**src/rtl/udp_frame_reader.sv**
```systemverilog
// Read-side consumer for the framed byte ring buffer: issues reads, resynchronises on
// frame markers, caps frame length and streams bytes out through a 2-entry queue.
module udp_frame_reader #(
  parameter int MAX_LEN = 1472,
  parameter int CNT_W   = 16,
  parameter int LEN_W   = 11
) (
  input  logic             rd_clk,
  input  logic             rst,
  output logic             buf_rd_en,
  input  logic [7:0]       buf_rddata,
  input  logic             buf_first,
  input  logic             buf_last,
  input  logic             buf_empty,
  output logic [7:0]       out_data,
  output logic             out_valid,
  output logic             out_first,
  output logic             out_last,
  input  logic             out_ready,
  output logic [CNT_W-1:0] frame_cnt,
  output logic [CNT_W-1:0] drop_cnt,
  output logic             err_overlong,
  output logic             err_unterm
);

  typedef enum logic [1:0] {HUNT, PASS, DROP} state_t;

  localparam logic [LEN_W-1:0] LEN_TERM = LEN_W'(MAX_LEN - 1);

  state_t           state;
  logic [9:0]       q_mem [2];
  logic             q_rd;
  logic             q_wr;
  logic [1:0]       q_cnt;
  logic             inflight;
  logic [LEN_W-1:0] len;
  logic             pop;
  logic             push;
  logic             last_flag;

  assign out_valid = (q_cnt != 2'd0);
  assign {out_first, out_last, out_data} = q_mem[q_rd];
  assign pop = out_valid && out_ready;

  // Occupancy is taken after this cycle's pop so a draining queue keeps 1 byte/cycle.
  assign buf_rd_en = !rst && !buf_empty &&
                     (({1'b0, q_cnt} - {2'b0, pop} + {2'b0, inflight}) < 3'd2);

  assign push      = inflight && (buf_first || (state == PASS));
  assign last_flag = buf_last ||
                     ((state == PASS) && !buf_first && (len == LEN_TERM));

  always_ff @(posedge rd_clk) begin
    if (rst) begin
      state        <= HUNT;
      inflight     <= 1'b0;
      len          <= '0;
      q_rd         <= 1'b0;
      q_wr         <= 1'b0;
      q_cnt        <= 2'd0;
      q_mem[0]     <= '0;
      q_mem[1]     <= '0;
      frame_cnt    <= '0;
      drop_cnt     <= '0;
      err_overlong <= 1'b0;
      err_unterm   <= 1'b0;
    end else begin
      inflight     <= buf_rd_en;
      err_overlong <= 1'b0;
      err_unterm   <= 1'b0;
      if (pop) q_rd <= ~q_rd;
      if (push) begin
        q_mem[q_wr] <= {buf_first, last_flag, buf_rddata};
        q_wr        <= ~q_wr;
      end
      q_cnt <= q_cnt + {1'b0, push} - {1'b0, pop};

      if (inflight) begin
        case (state)
          HUNT, DROP: begin
            if (buf_first) begin
              len <= LEN_W'(1);
              if (buf_last) begin
                frame_cnt <= frame_cnt + CNT_W'(1);
                state     <= HUNT;
              end else begin
                state <= PASS;
              end
            end else begin
              drop_cnt <= drop_cnt + CNT_W'(1);
              if (state == DROP && buf_last) state <= HUNT;
            end
          end
          PASS: begin
            if (buf_first) begin
              // New start inside a frame: the old tail stays unmarked.
              err_unterm <= 1'b1;
              len        <= LEN_W'(1);
              if (buf_last) begin
                frame_cnt <= frame_cnt + CNT_W'(1);
                state     <= HUNT;
              end
            end else if (buf_last) begin
              frame_cnt <= frame_cnt + CNT_W'(1);
              state     <= HUNT;
            end else if (len == LEN_TERM) begin
              err_overlong <= 1'b1;
              state        <= DROP;
            end else begin
              len <= len + LEN_W'(1);
            end
          end
          default: state <= HUNT;
        endcase
      end
    end
  end

endmodule
```
**config.mk**
```make
export PLATFORM = ihp-sg13g2
export DESIGN_NAME = udp_frame_reader
export DESIGN_NICKNAME = d
export VERILOG_FILES = /design/src/rtl/udp_frame_reader.sv
export SDC_FILE = /design/constraint.sdc
export NUM_CORES = 1
export LEC_CHECK = 0
export BUFFER_PORTS_ARGS = -buffer_cell sg13g2_buf_4
export CAP_MARGIN = 20
export CORE_MARGIN = 20
export CORE_UTILIZATION = 57
export DETAILED_ROUTE_END_ITERATION = 8
export GPL_TIMING_DRIVEN = 0
export PLACE_DENSITY_LB_ADDON = 0.12
export SETUP_SLACK_MARGIN = 0.05
export SLEW_MARGIN = 20
export SYNTH_ARGS = -nofsm -noshare
export SYNTH_HDL_FRONTEND = slang
export SYNTH_SLANG_ARGS = --single-unit
```
**constraint.sdc**
```tcl
create_clock -name rd_clk -period 1.6 [get_ports rd_clk]
set_input_delay 0.08 -clock rd_clk [delete_from_list [all_inputs] [get_ports rd_clk]]
set_output_delay 0.08 -clock rd_clk [all_outputs]
set_load 0.1 [all_outputs]
```
**ihp-sg13g2_excerpts/config.mk**
```make
# Excerpt of ihp-sg13g2/config.mk
# A value set with ?= is a default, which the design's own settings replace.
export DONT_USE_CELLS += \
sg13g2_lgcp_1 \
sg13g2_sighold \
sg13g2_slgcp_1 \
sg13g2_dfrbp_2
export IO_PLACER_V ?= Metal2
export IO_PLACER_H ?= Metal3
export CORE_MARGIN ?= 17.5
export PLACE_DENSITY ?= 0.65
export MIN_ROUTING_LAYER    ?= Metal2
export MAX_ROUTING_LAYER    ?= Metal5
```
**ihp-sg13g2_excerpts/tech.lef**
```lef
# Excerpt of ihp-sg13g2/lef/sg13g2_tech.lef
LAYER Metal1
  TYPE ROUTING ;
  DIRECTION HORIZONTAL ;
  PITCH 0.42 ;
  WIDTH 0.16 ;
END Metal1
LAYER Metal2
  TYPE ROUTING ;
  DIRECTION VERTICAL ;
  PITCH 0.48 ;
  WIDTH 0.20 ;
END Metal2
LAYER Metal3
  TYPE ROUTING ;
  DIRECTION HORIZONTAL ;
  PITCH 0.42 ;
  WIDTH 0.20 ;
END Metal3
LAYER Metal4
  TYPE ROUTING ;
  DIRECTION VERTICAL ;
  PITCH 0.48 ;
  WIDTH 0.20 ;
END Metal4
LAYER Metal5
  TYPE ROUTING ;
  DIRECTION HORIZONTAL ;
  PITCH 0.42 ;
  WIDTH 0.20 ;
END Metal5
# Excerpt of ihp-sg13g2/lef/sg13g2_stdcell.lef
SITE CoreSite
  CLASS CORE ;
  SIZE 0.48 BY 3.78 ;
END CoreSite
```
**ihp-sg13g2_excerpts/setRC.tcl**
```tcl
# Excerpt of ihp-sg13g2/setRC.tcl
# kohm/um and pF/um, for estimates until the routed wires are extracted.
set_layer_rc -layer Metal2 -resistance 2.53519E-03 -capacitance 1.69121E-04
set_layer_rc -layer Metal3 -resistance 1.54329E-03 -capacitance 1.82832E-04
set_layer_rc -layer Metal4 -resistance 6.31424E-04 -capacitance 1.66454E-04
set_layer_rc -layer Metal5 -resistance 6.84051E-04 -capacitance 8.57431E-05
set_wire_rc -signal -resistance 2.07259E-03 -capacitance 1.73072E-04
set_wire_rc -clock -resistance 2.48603E-03 -capacitance 1.44812E-04
```
**ihp-sg13g2_excerpts/cells.lib**
```liberty
/* Parts of the Liberty data used for synthesis and timing (excerpt, values as in the source). It
   holds, for a selection of cell families, the type with the most instances after synthesis (run
   1). It also covers part of the worst setup path after synthesis (run 1). Some of that path's arcs
   have their delay table, with only the index points near the path's slews and loads. Other cells,
   attributes and tables are omitted. */
/* ihp-sg13g2/lib/sg13g2_stdcell_typ_1p20V_25C.lib */
library (sg13g2_stdcell_typ_1p20V_25C) {
  delay_model : table_lookup;
  capacitive_load_unit (1,pf);
  leakage_power_unit : "1pW";
  time_unit : "1ns";
  voltage_unit : "1V";
  nom_temperature : 25;
  nom_voltage : 1.2;
  operating_conditions (sg13g2_stdcell_typ_1p20V_25C) {
    process : 1;
    temperature : 25;
    voltage : 1.2;
  }
  lu_table_template (TIMING_DELAY_7x7ds1) {
    variable_1 : input_net_transition;
    variable_2 : total_output_net_capacitance;
  }
  cell (sg13g2_a21oi_1) {
    area : 9.072;
    pin (Y) {
      direction : "output";
      function : "!((A1*A2)+B1)";
      timing () {
        related_pin : "A2";
        timing_sense : negative_unate;
        timing_type : combinational;
        cell_rise (TIMING_DELAY_7x7ds1) {
          index_1 ("0.0186, 0.0966");
          index_2 ("0.001, 0.0234");
          values ( \
            "0.0549455, 0.186451", \
            "0.0831245, 0.219637" \
          );
        }
      }
    }
    pin (A1) {
      direction : "input";
      capacitance : 0.00301392;
      rise_capacitance : 0.00298592;
      fall_capacitance : 0.00304192;
    }
    pin (A2) {
      direction : "input";
      capacitance : 0.00304949;
      rise_capacitance : 0.00309582;
      fall_capacitance : 0.00300316;
    }
    pin (B1) {
      direction : "input";
      capacitance : 0.00287829;
      rise_capacitance : 0.0029488;
      fall_capacitance : 0.00280779;
    }
  }
  cell (sg13g2_and4_1) {
    area : 14.5152;
    pin (X) {
      direction : "output";
      function : "(A*B*C*D)";
      timing () {
        related_pin : "C";
        timing_sense : positive_unate;
        timing_type : combinational;
        cell_rise (TIMING_DELAY_7x7ds1) {
          index_1 ("0.3294, 0.6408");
          index_2 ("0.001, 0.0234");
          values ( \
            "0.219531, 0.307341", \
            "0.270197, 0.363509" \
          );
        }
      }
    }
    pin (A) {
      direction : "input";
      capacitance : 0.00236977;
      rise_capacitance : 0.0023564;
      fall_capacitance : 0.00238314;
    }
    pin (B) {
      direction : "input";
      capacitance : 0.00249579;
      rise_capacitance : 0.00253026;
      fall_capacitance : 0.00246131;
    }
    pin (C) {
      direction : "input";
      capacitance : 0.00249119;
      rise_capacitance : 0.00253497;
      fall_capacitance : 0.00244741;
    }
    pin (D) {
      direction : "input";
      capacitance : 0.00249915;
      rise_capacitance : 0.00255237;
      fall_capacitance : 0.00244592;
    }
  }
  cell (sg13g2_buf_2) {
    area : 9.072;
    pin (X) {
      direction : "output";
      function : "A";
      timing () {
        related_pin : "A";
        timing_sense : positive_unate;
        timing_type : combinational;
        cell_rise (TIMING_DELAY_7x7ds1) {
          index_1 ("0.0186, 0.0966, 0.174");
          index_2 ("0.001, 0.0468, 0.078");
          values ( \
            "0.0560683, 0.126202, 0.169967", \
            "0.0935084, 0.164723, 0.20844", \
            "0.117733, 0.190429, 0.234213" \
          );
        }
      }
    }
    pin (A) {
      direction : "input";
      capacitance : 0.00261926;
      rise_capacitance : 0.002663;
      fall_capacitance : 0.00257552;
    }
  }
  cell (sg13g2_dfrbpq_1) {
    area : 48.9888;
    cell_leakage_power : 510.516;
    pin (Q) {
      direction : "output";
      function : "IQ";
      timing () {
        related_pin : "CLK";
        timing_sense : non_unate;
        timing_type : rising_edge;
        cell_rise (TIMING_DELAY_7x7ds1) {
          index_1 ("0.0186, 0.0966");
          index_2 ("0.108, 0.18");
          values ( \
            "0.456284, 0.655461", \
            "0.494267, 0.693571" \
          );
        }
      }
    }
    pin (CLK) {
      direction : "input";
      capacitance : 0.00276968;
      rise_capacitance : 0.00296935;
      fall_capacitance : 0.00253673;
    }
    pin (D) {
      direction : "input";
      capacitance : 0.00141962;
      rise_capacitance : 0.00140953;
      fall_capacitance : 0.00142972;
    }
    pin (RESET_B) {
      direction : "input";
      capacitance : 0.00508666;
      rise_capacitance : 0.00509659;
      fall_capacitance : 0.00507838;
    }
    ff (IQ,IQN) {
      clear : "RESET_B'";
      clocked_on : "CLK";
      next_state : "D";
    }
  }
  cell (sg13g2_nand2_1) {
    area : 7.2576;
    cell_leakage_power : 81.2456;
    pin (Y) {
      direction : "output";
      function : "!(A*B)";
    }
    pin (A) {
      direction : "input";
      capacitance : 0.00288593;
      rise_capacitance : 0.00292764;
      fall_capacitance : 0.00284422;
    }
    pin (B) {
      direction : "input";
      capacitance : 0.00297812;
      rise_capacitance : 0.00309603;
      fall_capacitance : 0.0028602;
    }
  }
  cell (sg13g2_nand4_1) {
    area : 10.8864;
    pin (Y) {
      direction : "output";
      function : "!(A*B*C*D)";
      timing () {
        related_pin : "C";
        timing_sense : negative_unate;
        timing_type : combinational;
        cell_fall (TIMING_DELAY_7x7ds1) {
          index_1 ("0.0186, 0.0966");
          index_2 ("0.001, 0.0234");
          values ( \
            "0.0791897, 0.257114", \
            "0.10484, 0.287102" \
          );
        }
      }
    }
    pin (A) {
      direction : "input";
      capacitance : 0.00287103;
      rise_capacitance : 0.00290247;
      fall_capacitance : 0.00283958;
    }
    pin (B) {
      direction : "input";
      capacitance : 0.00301034;
      rise_capacitance : 0.00310698;
      fall_capacitance : 0.00291369;
    }
    pin (C) {
      direction : "input";
      capacitance : 0.00302907;
      rise_capacitance : 0.00313842;
      fall_capacitance : 0.00291972;
    }
    pin (D) {
      direction : "input";
      capacitance : 0.00299934;
      rise_capacitance : 0.00312127;
      fall_capacitance : 0.00287742;
    }
  }
  cell (sg13g2_nor2_1) {
    area : 7.2576;
    cell_leakage_power : 82.9235;
    pin (Y) {
      direction : "output";
      function : "!(A+B)";
    }
    pin (A) {
      direction : "input";
      capacitance : 0.00304068;
      rise_capacitance : 0.00301218;
      fall_capacitance : 0.00306918;
    }
    pin (B) {
      direction : "input";
      capacitance : 0.00291906;
      rise_capacitance : 0.00299277;
      fall_capacitance : 0.00284534;
    }
  }
  cell (sg13g2_or3_1) {
    area : 12.7008;
    pin (X) {
      direction : "output";
      function : "(A+B+C)";
      timing () {
        related_pin : "C";
        timing_sense : positive_unate;
        timing_type : combinational;
        cell_fall (TIMING_DELAY_7x7ds1) {
          index_1 ("0.0966, 0.174, 0.3294");
          index_2 ("0.001, 0.0234");
          values ( \
            "0.141305, 0.216676", \
            "0.164365, 0.241043", \
            "0.199386, 0.278259" \
          );
        }
      }
    }
    pin (A) {
      direction : "input";
      capacitance : 0.00259423;
      rise_capacitance : 0.00260481;
      fall_capacitance : 0.00258366;
    }
    pin (B) {
      direction : "input";
      capacitance : 0.00252763;
      rise_capacitance : 0.00256438;
      fall_capacitance : 0.00249088;
    }
    pin (C) {
      direction : "input";
      capacitance : 0.00240308;
      rise_capacitance : 0.00249939;
      fall_capacitance : 0.00230678;
    }
  }
}
```
Cells and area after synthesis (run 1), for the excerpt's cell types:

Cells by type
* dfrbpq_1: count 73, total area 3576.2 um2
* nor2_1: count 51, total area 370.1 um2
* nand2_1: count 42, total area 304.8 um2
* a21oi_1: count 23, total area 208.7 um2
* nand4_1: count 19, total area 206.8 um2
* or3_1: count 6, total area 76.2 um2
* and4_1: count 4, total area 58.1 um2
* buf_2: count 3, total area 27.2 um2
* types not in the excerpt (23): count 183, total area 1919.5 um2
* all cells: count 404, total area 6747.6 um2

Worst setup path after synthesis (run 1), arc by arc:

OpenSTA, ideal clock, no wires.

* path type: register -> register
* clock arrival at the launching flip-flop: 0.0000 ns

Arc by arc
* dfrbpq_1: arc CLK->Q, edge in and out rise->rise, input transition 0.0000 ns, load capacitance 0.1115 pF, cell delay 0.4568 ns, output arrival 0.4568 ns
* and4_1: arc C->X, edge in and out rise->rise, input transition 0.4562 ns, load capacitance 0.0057 pF, cell delay 0.2590 ns, output arrival 0.7158 ns
* and2_1: arc B->X, edge in and out rise->rise, input transition 0.0605 ns, load capacitance 0.0027 pF, cell delay 0.0926 ns, output arrival 0.8084 ns
* buf_2: arc A->X, edge in and out rise->rise, input transition 0.0401 ns, load capacitance 0.0188 pF, cell delay 0.0937 ns, output arrival 0.9022 ns
* nand4_1: arc C->Y, edge in and out rise->fall, input transition 0.0502 ns, load capacitance 0.0160 pF, cell delay 0.2097 ns, output arrival 1.1118 ns
* or3_1: arc C->X, edge in and out fall->fall, input transition 0.2674 ns, load capacitance 0.0030 pF, cell delay 0.1924 ns, output arrival 1.3042 ns
* a21oi_1: arc A2->Y, edge in and out fall->rise, input transition 0.0406 ns, load capacitance 0.0014 pF, cell delay 0.0653 ns, output arrival 1.3696 ns

* arrival: 1.3696 ns
* data required time: 1.4760 ns
* slack: 0.1064 ns

==> summary.txt, run 1 <==
Worst vdd ir - 4.816 mV
Largest net degree at the start of global routing - 17
Clock skew - 0.008957 ns
Failing checks - max-fanout violations
Tapcell Cnt - 0
Rel. slew slack - 88.61%
Setup CP Type - input port to output port
Number of diodes - 0
Worst Path Buf+Inv - 7
DP Cell Count - 551
Core Area - 11480 um^2
CP max FO - 8
Design area - 8925 um^2
Chip Width - 148.8 um
Worst-Skew Late Latency - 0.34 ns
Placement Cell Area - 8236 um^2
I/O pin count - 60
Min Tclk post-route - 1.469 ns
Port Buffers - 58
Setup ws final - 0.1313 ns
First-pass GRT wire length - 20.15 mm
Final wirelength - 12.73 mm
Metal4 routed WL - 452 um
Setup WS pre-CTS - -0.05857 ns
CP required - 1.52 ns
Max-fanout violation count - 1
Ys Warns - 1
Fmax - 680.9 MHz
Worst path max stage delay - 0.38 ns
RSZ-0062 raised after global routing - true
Max-Cap Viols - 0
Critical Path, Cell by Cell - dlygate4sd3_1 -> buf_4 -> buf_8 -> buf_1 -> buf_2 -> buf_1 -> nor3_2 -> buf_8
Initial antenna violation count - 0
Drt wl/cell - 21.50 um
Count of final setup violators - 0
Arr. time, crit path - 1.39 ns
Die height - 148.8 um
Area grow syn2layout - 32.27%
Pwr/cell area - 449.6 nW/um^2
Final period utilization - 91.79%
Most frequent cells in the layout - 73 x dfrbpq_1, 73 x tiehi, 61 x buf_4
Gr usage total - 8.173%
Post-Syn Area - 6748 um^2
Leakage Power - 223.2 nW
DPL Wire Length - 9.674 mm
Initial Utilization - 58.77%
Type of element capturing the critical path - output port
Post-detailed-route via-to-cell ratio - 5.529
Post-synthesis register bit count - 73
Hold Path Class - input port to flop
CTS buffer count - 17
WL Metal2 - 7.185 mm
Final cell count without fillers - 592
Commonest register cell after synthesis - dfrbpq_1
Drt first pass iters - 4
Syn_area_per_cell - 16.70 um^2
Vias in the first global route - 3274
Sequential area share after synthesis - 53.00%
Root buffer cell - buf_4
Syn Inst Count - 404
Net count, final - 601
Critical Path Source Type - input port
Synth unique cells - 31
Row count - 28
Slowest-stage cell, CP - dlygate4sd3_1
Final Max Tran Viols - 0
Share of cells above drive strength 1 - 15.03%
Family with the most delay on the worst path - buffers and inverters
Sink Count - 73
ANT nets after route - 0
Clock Pin Slew Worst Setup and Hold Paths - 0.03 ns
R2r setup slk - 0.13 ns
CTS tree - done
TNS Setup - 0 ns
Final count of hold timing violations - 0
DR DRC count - 0
Routability cong. - 0.5157
Clock Path Buffers - 2
Run status - finished with violations
DR vias - 3273
GRT overflow - 0
Worst-Margin Slew - 0.2855 ns
Iteration-0 DRC count of the detailed router - 186
Die ar. - 22140 um^2
Metal3 wire length - 5.088 mm
CTS H-tree lvls - 4
==> routing by layer <==
metal   vias to the layer above  global-route usage [%]  part of all wire, %
Metal1                     1730                       -                    -
Metal2                     1439                   22.61                   56
Metal3                      104                   11.46                   40
Metal4                        0                 0.04243                  3.6
Metal5                        -                       0                    0
==> report_power, final <==
group	switching, mW	internal (mW)
logic	0.153	0.0866
registers	0.00997	2.50
clock network	0.499	0.767
total	0.662	3.35
==> kinds of logic after synthesis <==
group	Yosys count	synth area share (%)
AND/OR/NAND/NOR	178	23.18
flip-flops	73	53.00
buffers and inverters	45	5.055
other	1	0.1076
AO/OA/AOI/OAI	66	9.248
multiplexers	11	2.958
XOR/XNOR	30	6.453
==> metrics by stage <==
stage | total power, mW | util (%) | hold slack, ns
6_report | 4.012 | 77.73 | 0.2574
5_1_grt | 4.123 | 77.73 | 0.2269
4_1_cts | 4.031 | 77.45 | 0.2464
3_5_place_dp | 2.743 | 71.73 | 0.2202
3_3_place_gp | 2.729 | 70.65 | 0.2165
2_1_floorplan | 2.670 | - | 0.1381
==> worst reg2reg max path, delay by kind of cell, from the launching register on <==
kind / cells / stage delay, ns
buffers and inverters: 5 / 0.67
AOI/OAI and AO/OA: 2 / 0.26
and+or+nand+nor: 2 / 0.24
DFF: 1 / 0.18
==> worst paths after layout <==
path,cells past startpoint,from,endpoint
max,8,rst,buf_rd_en
min reg2reg,2,q_mem[0][6],q_mem[0][6]
max reg2reg,9,inflight,len[5]
min,3,buf_empty,inflight
==> cell usage after synthesis (all sizes together), types with 3 or more instances <==
cell | n | share of area [%]
nor4 | 4 | 0.65
nand2 | 42 | 4.5
and2 | 11 | 1.5
a21oi | 23 | 3.1
nand2b | 3 | 0.40
nand4 | 19 | 3.1
xor2 | 24 | 5.2
nand3b | 4 | 0.75
inv | 26 | 2.1
nor2 | 51 | 5.5
nand3 | 14 | 1.9
or3 | 6 | 1.1
nor3 | 11 | 1.6
mux2 | 11 | 3.0
and4 | 4 | 0.86
buf | 19 | 2.9
dfrbpq | 73 | 53
xnor2 | 6 | 1.3
o21ai | 35 | 4.7
nor2b | 5 | 0.67
a22oi | 4 | 0.64
==> final cells by class <==
cell class	instances	area, um^2
Clock inverter	7	38.10
Tie cell	73	529.8
Fill cell	461	2556
Buffer	19	197.8
Clock buffer	17	391.9
Multi-Input combinational cell	285	2830
Timing Repair Buffer	92	1217
Sequential cell	73	3576
Inverter	26	143.3
==> what timing repair did <==
item	in CTS	in global routing
gates resized for setup	0	3
setup buffers	2	2
hold buffers	13	0
endpoints found under the setup margin	7	11
endpoints found under the hold margin	23	0
pin swaps	1	2
==> state kept, by name, indices dropped and copies added (netlist names), named ones only <==
signal / count
inflight: 1
drop_cnt: 16
q_wr: 1
frame_cnt: 16
err_unterm: 1
q_mem: 20
state: 2
err_overlong: 1
q_rd: 1
q_cnt: 2
len: 11
(Power assumes the default switching activity.)
==> run 2, diff against run 1 <==
PLACE_DENSITY = 0.82   (was default)
PLACE_DENSITY_LB_ADDON = default   (was 0.12)
==> run 2 against run 1 <==
Combinational power hardly changed. Count of clock-buffer cells in the layout unchanged. Clock power about the same. Die area stayed put. First-iteration DRC count rose by 2.7%. Critical endpoint unchanged. The flow still finishes with violations (max-fanout violations). Sequential cell count stayed put. Critical path depth did not move. Register-to-register slack improved by 0.04 ns. Largest power group unchanged. Final cell count rose by 0.34%. Total power is 0.31% lower. Worst hold slack lost 0.22 ns.
==> summary.txt, run 2 (synthesis gave the netlist of run 1 again) <==
Final Max Tran Viols - 0
Die ar. - 22140 um^2
Net count, final - 603
Largest net degree at the start of global routing - 17
Worst-Skew Late Latency - 0.33 ns
Max-Cap Viols - 0
DR vias - 3289
CP required - 1.52 ns
Reg with most FFs - q_mem
ANT nets after route - 0
Largest register FFs - 20
Type of element capturing the critical path - output port
CTS H-tree lvls - 4
I/O pin count - 60
Most frequent cells in the layout - 73 x dfrbpq_1, 73 x tiehi, 61 x buf_4
Initial Utilization - 58.77%
Final count of hold timing violations - 0
Vias in the first global route - 3267
Clock skew - 0.002704 ns
Setup CP Type - input port to output port
PnR Total Power - 4.000 mW
Hold Path Class - input port to flop
Regs by FF count - q_mem x20, drop_cnt x16, frame_cnt x16
Post-detailed-route via-to-cell ratio - 5.537
Tapcell Cnt - 0
Run status - finished with violations
Worst vdd ir - 5.512 mV
Clock Path Buffers - 2
CTS tree - done
Row count - 28
Rel. slew slack - 88.95%
Final wirelength - 12.61 mm
Share of cells above drive strength 1 - 14.98%
Final period utilization - 89.93%
Leakage Power - 220.8 nW
First-pass GRT wire length - 19.96 mm
Failing checks - max-fanout violations
Placement Cell Area - 8236 um^2
Arr. time, crit path - 1.36 ns
TNS Setup - 0 ns
Setup ws final - 0.1612 ns
Clock Pin Slew Worst Setup and Hold Paths - 0.03 ns
Initial antenna violation count - 0
Routability cong. - 0.5352
Port Buffers - 58
Iteration-0 DRC count of the detailed router - 191
Min Tclk post-route - 1.439 ns
Fin Hold WS - 0.03613 ns
Drt wl/cell - 21.24 um
Pwr/cell area - 447.9 nW/um^2
Gr usage total - 8.008%
Fmax - 695.0 MHz
Count of final setup violators - 0
CP max FO - 8
Critical Path Source Type - input port
Die height - 148.8 um
RSZ-0062 raised after global routing - false
Worst-Margin Slew - 0.2771 ns
Design area - 8930 um^2
GRT overflow - 0
Drt first pass iters - 4
Root buffer cell - buf_4
R2r setup slk - 0.17 ns
Core Area - 11480 um^2
Fillers - 488
DR DRC count - 0
Sink Count - 73
Max-fanout violation count - 1
Number of diodes - 0
Chip Width - 148.8 um
CTS buffer count - 17
Setup WS pre-CTS - -0.008535 ns
DPL Wire Length - 9.529 mm
Area grow syn2layout - 32.35%
[run 2: repair_timing]
item                       4_1_cts  5_1_grt
pin swaps                        0        2
hold buffers                    12        0
setup endpoints to repair        7       11
cloned                           0        0
hold endpoints to repair        22        0
resized for setup                0        3
setup buffers                    1        6
[run 2: metal layers]
layer / up-vias / track usage (%) / wire [um]
Metal3: 80 / 11.89 / 5362
Metal1: 1738 / - / -
Metal4: 2 / 0 / 427
Metal5: - / 0 / 20
Metal2: 1469 / 21.32 / 6804
[run 2: worst paths after layout]
path,startpoint,endpoint,depth (start not counted)
setup / recovery,rst,buf_rd_en,8
hold / removal,out_ready,q_cnt[1],4
setup reg to reg,inflight,len[1],9
hold reg to reg,q_mem[0][5],q_mem[0][5],2
[run 2: layout make-up]
| type | instances | area [um^2] | area share, % |
|---|---|---|---|
| clock buffer | 17 | 391.9 | 4.388 |
| tie | 73 | 529.8 | 5.933 |
| inverter | 26 | 143.3 | 1.605 |
| sequential | 73 | 3576 | 40.04 |
| clock inverter | 7 | 38.10 | 0.4267 |
| timing repair buffer | 94 | 1223 | 13.69 |
| multi-input combinational | 285 | 2830 | 31.69 |
| buffer | 19 | 197.8 | 2.215 |
[run 2: worst max-delay path, cell delays in order]
cell and delay [ns]:
dlygate4sd3_1 0.37, buf_4 0.09, buf_8 0.07, buf_1 0.13, buf_2 0.13, buf_1 0.18, nor3_2 0.16, buf_8 0.14
[run 2: stage by stage]
step / cells / utilization [%]
2_1_floorplan: 476 / -
3_5_place_dp: 551 / 71.73
6_report: 594 / 77.78
3_3_place_gp: 534 / 70.65
4_1_cts: 588 / 77.24
5_1_grt: 594 / 77.78
[run 2: report_power, final]
group | total (mW) | internal (mW) | switching [mW]
clock | 1.26 | 0.765 | 0.490
sequential | 2.51 | 2.50 | 0.0102
combinational | 0.237 | 0.0859 | 0.151
==> run 3, diff against run 2 <==
RECOVER_POWER = 25   (was default)
==> run 3 against run 2 <==
The flow still finishes with violations (max-fanout violations). Non-clock buffer count unchanged. Die area did not move. Combinational power is essentially flat. Wire length rose by 0.23%. Fmax fell by 0.27%. Worst hold slack better by 0.00085 ns. Register-to-register slack barely moved. Critical path type unchanged. Critical endpoint unchanged. Largest power group unchanged.
==> summary.txt, run 3 (synthesis gave the netlist of run 1 again) <==
Regs by FF count - q_mem x20, drop_cnt x16, frame_cnt x16
GRT overflow - 0
Largest register FFs - 20
Run status - finished with violations
Sink Count - 73
Worst path max stage delay - 0.37 ns
Fmax - 693.1 MHz
Post-detailed-route via-to-cell ratio - 5.487
Gate power share - 5.9%
Hold Path Class - input port to flop
Leakage Power - 225.1 nW
CP max FO - 8
Critical Path, Cell by Cell - dlygate4sd3_1 -> buf_4 -> buf_8 -> buf_1 -> buf_2 -> buf_1 -> nor3_2 -> buf_8
Seq pwr share - 62.7%
Core Area - 11480 um^2
Max-fanout violation count - 1
I/O pin count - 60
Tapcell Cnt - 0
Setup ws final - 0.1572 ns
Reg with most FFs - q_mem
DPL Wire Length - 9.529 mm
CTS H-tree lvls - 4
Worst vdd ir - 5.605 mV
Critical Path Source Type - input port
Clock Path Buffers - 2
Drt wl/cell - 21.28 um
Root buffer cell - buf_4
Setup CP Type - input port to output port
CP required - 1.52 ns
PnR Total Power - 3.996 mW
Final cell count without fillers - 594
Number of diodes - 0
Worst-Margin Slew - 0.4375 ns
Die ar. - 22140 um^2
Clock skew - 0.003133 ns
Clock Pin Slew Worst Setup and Hold Paths - 0.03 ns
Setup WS pre-CTS - -0.008535 ns
Final wirelength - 12.64 mm
Final Max Tran Viols - 0
DR DRC count - 0
Routability cong. - 0.5352
Share of cells above drive strength 1 - 10.27%
Iteration-0 DRC count of the detailed router - 190
Initial antenna violation count - 0
Pwr/cell area - 457.9 nW/um^2
DR vias - 3259
RSZ-0062 raised after global routing - false
Rel. slew slack - 82.55%
Most frequent cells in the layout - 73 x dfrbpq_1, 73 x tiehi, 62 x buf_1
Final count of hold timing violations - 0
DP Cell Count - 551
Type of element capturing the critical path - output port
Vias in the first global route - 3267
Largest net degree at the start of global routing - 17
Placement Cell Area - 8236 um^2
Design area - 8727 um^2
Failing checks - max-fanout violations
Count of final setup violators - 0
Die height - 148.8 um
CTS buffer count - 17
Gr usage total - 8.008%
First-pass GRT wire length - 19.96 mm
Final period utilization - 90.17%
Net count, final - 603
Fillers - 511
Port Buffers - 58
Chip Width - 148.8 um
R2r worst-path depth - 9
Worst-Skew Late Latency - 0.33 ns
Switching share of total power - 16.26%
Slowest-stage cell, CP - dlygate4sd3_1
Arr. time, crit path - 1.36 ns
Max-Cap Viols - 0
P_int - 3.346 mW
CTS tree - done
Clock power frac - 31.4%
Drt first pass iters - 5
Initial Utilization - 58.77%
Min Tclk post-route - 1.443 ns
Psw - 0.6500 mW
ANT nets after route - 0
Row count - 28
Area grow syn2layout - 29.34%
WHS Path Cells - 4
==> run 3: changes by cell type in the layout (fill, tap and decap cells not counted) <==
| cell | before | now |
|---|---|---|
| buf_1 | 34 | 62 |
| buf_4 | 61 | 33 |
==> run 3: layer usage <==
layer | GRT usage (%) | vias to the layer above | wire (um)
Metal1 | - | 1735 | -
Metal2 | 21.32 | 1443 | 6738
Metal3 | 11.89 | 79 | 5419
Metal4 | 0 | 2 | 465
Metal5 | 0 | - | 20
==> run 3: power by group through the flow <==
stage	logic [mW]	registers (mW)	clock network, mW
6_report	0.235	2.51	1.25
5_1_grt	0.254	2.51	1.35
2_1_floorplan	0.130	2.54	0
4_1_cts	0.230	2.51	1.29
3_3_place_gp	0.198	2.53	0
3_5_place_dp	0.209	2.53	0
==> run 3: worst max-delay path, delay by kind of cell <==
| kind | cells | cell delay, ns |
|---|---|---|
| buf+inv | 7 | 1.11 |
| simple gates | 1 | 0.16 |
==> run 3: worst paths after layout <==
path | startpoint | to | slack, ns
worst max-delay path | rst | buf_rd_en | 0.16
worst min-delay path | out_ready | q_cnt[1] | 0.04
worst max register to register | inflight | len[1] | 0.18
worst min register to register | q_mem[0][5] | q_mem[0][5] | 0.28
==> run 3: per-stage QoR <==
stage	setup TNS, ns	hold slack [ns]	utilization (%)
2_1_floorplan	0	0.1381	-
3_3_place_gp	0	0.2172	70.65
3_5_place_dp	-0.008535	0.2210	71.73
4_1_cts	0	0.01985	77.24
5_1_grt	0	0.02938	76.01
6_report	0	0.03698	76.01
==> run 3: final cells by class <==
cell class / count / area (um^2) / area share [%]
Multi-Input combinational cell: 285 / 2830 / 32.43
Tie cell: 73 / 529.8 / 6.071
Buffer: 19 / 197.8 / 2.266
Clock buffer: 17 / 391.9 / 4.491
Clock inverter: 7 / 38.10 / 0.4366
Inverter: 26 / 143.3 / 1.642
Timing Repair Buffer: 94 / 1020 / 11.68
Sequential cell: 73 / 3576 / 40.98
==> run 3: repair_timing <==
action                     in CTS  in global routing
pin swaps                       0                  2
setup buffers                   1                  6
gates resized for setup         0                  3
hold buffers                   12                  0
setup endpoints to repair       7                 11
hold endpoints to repair       22                  0
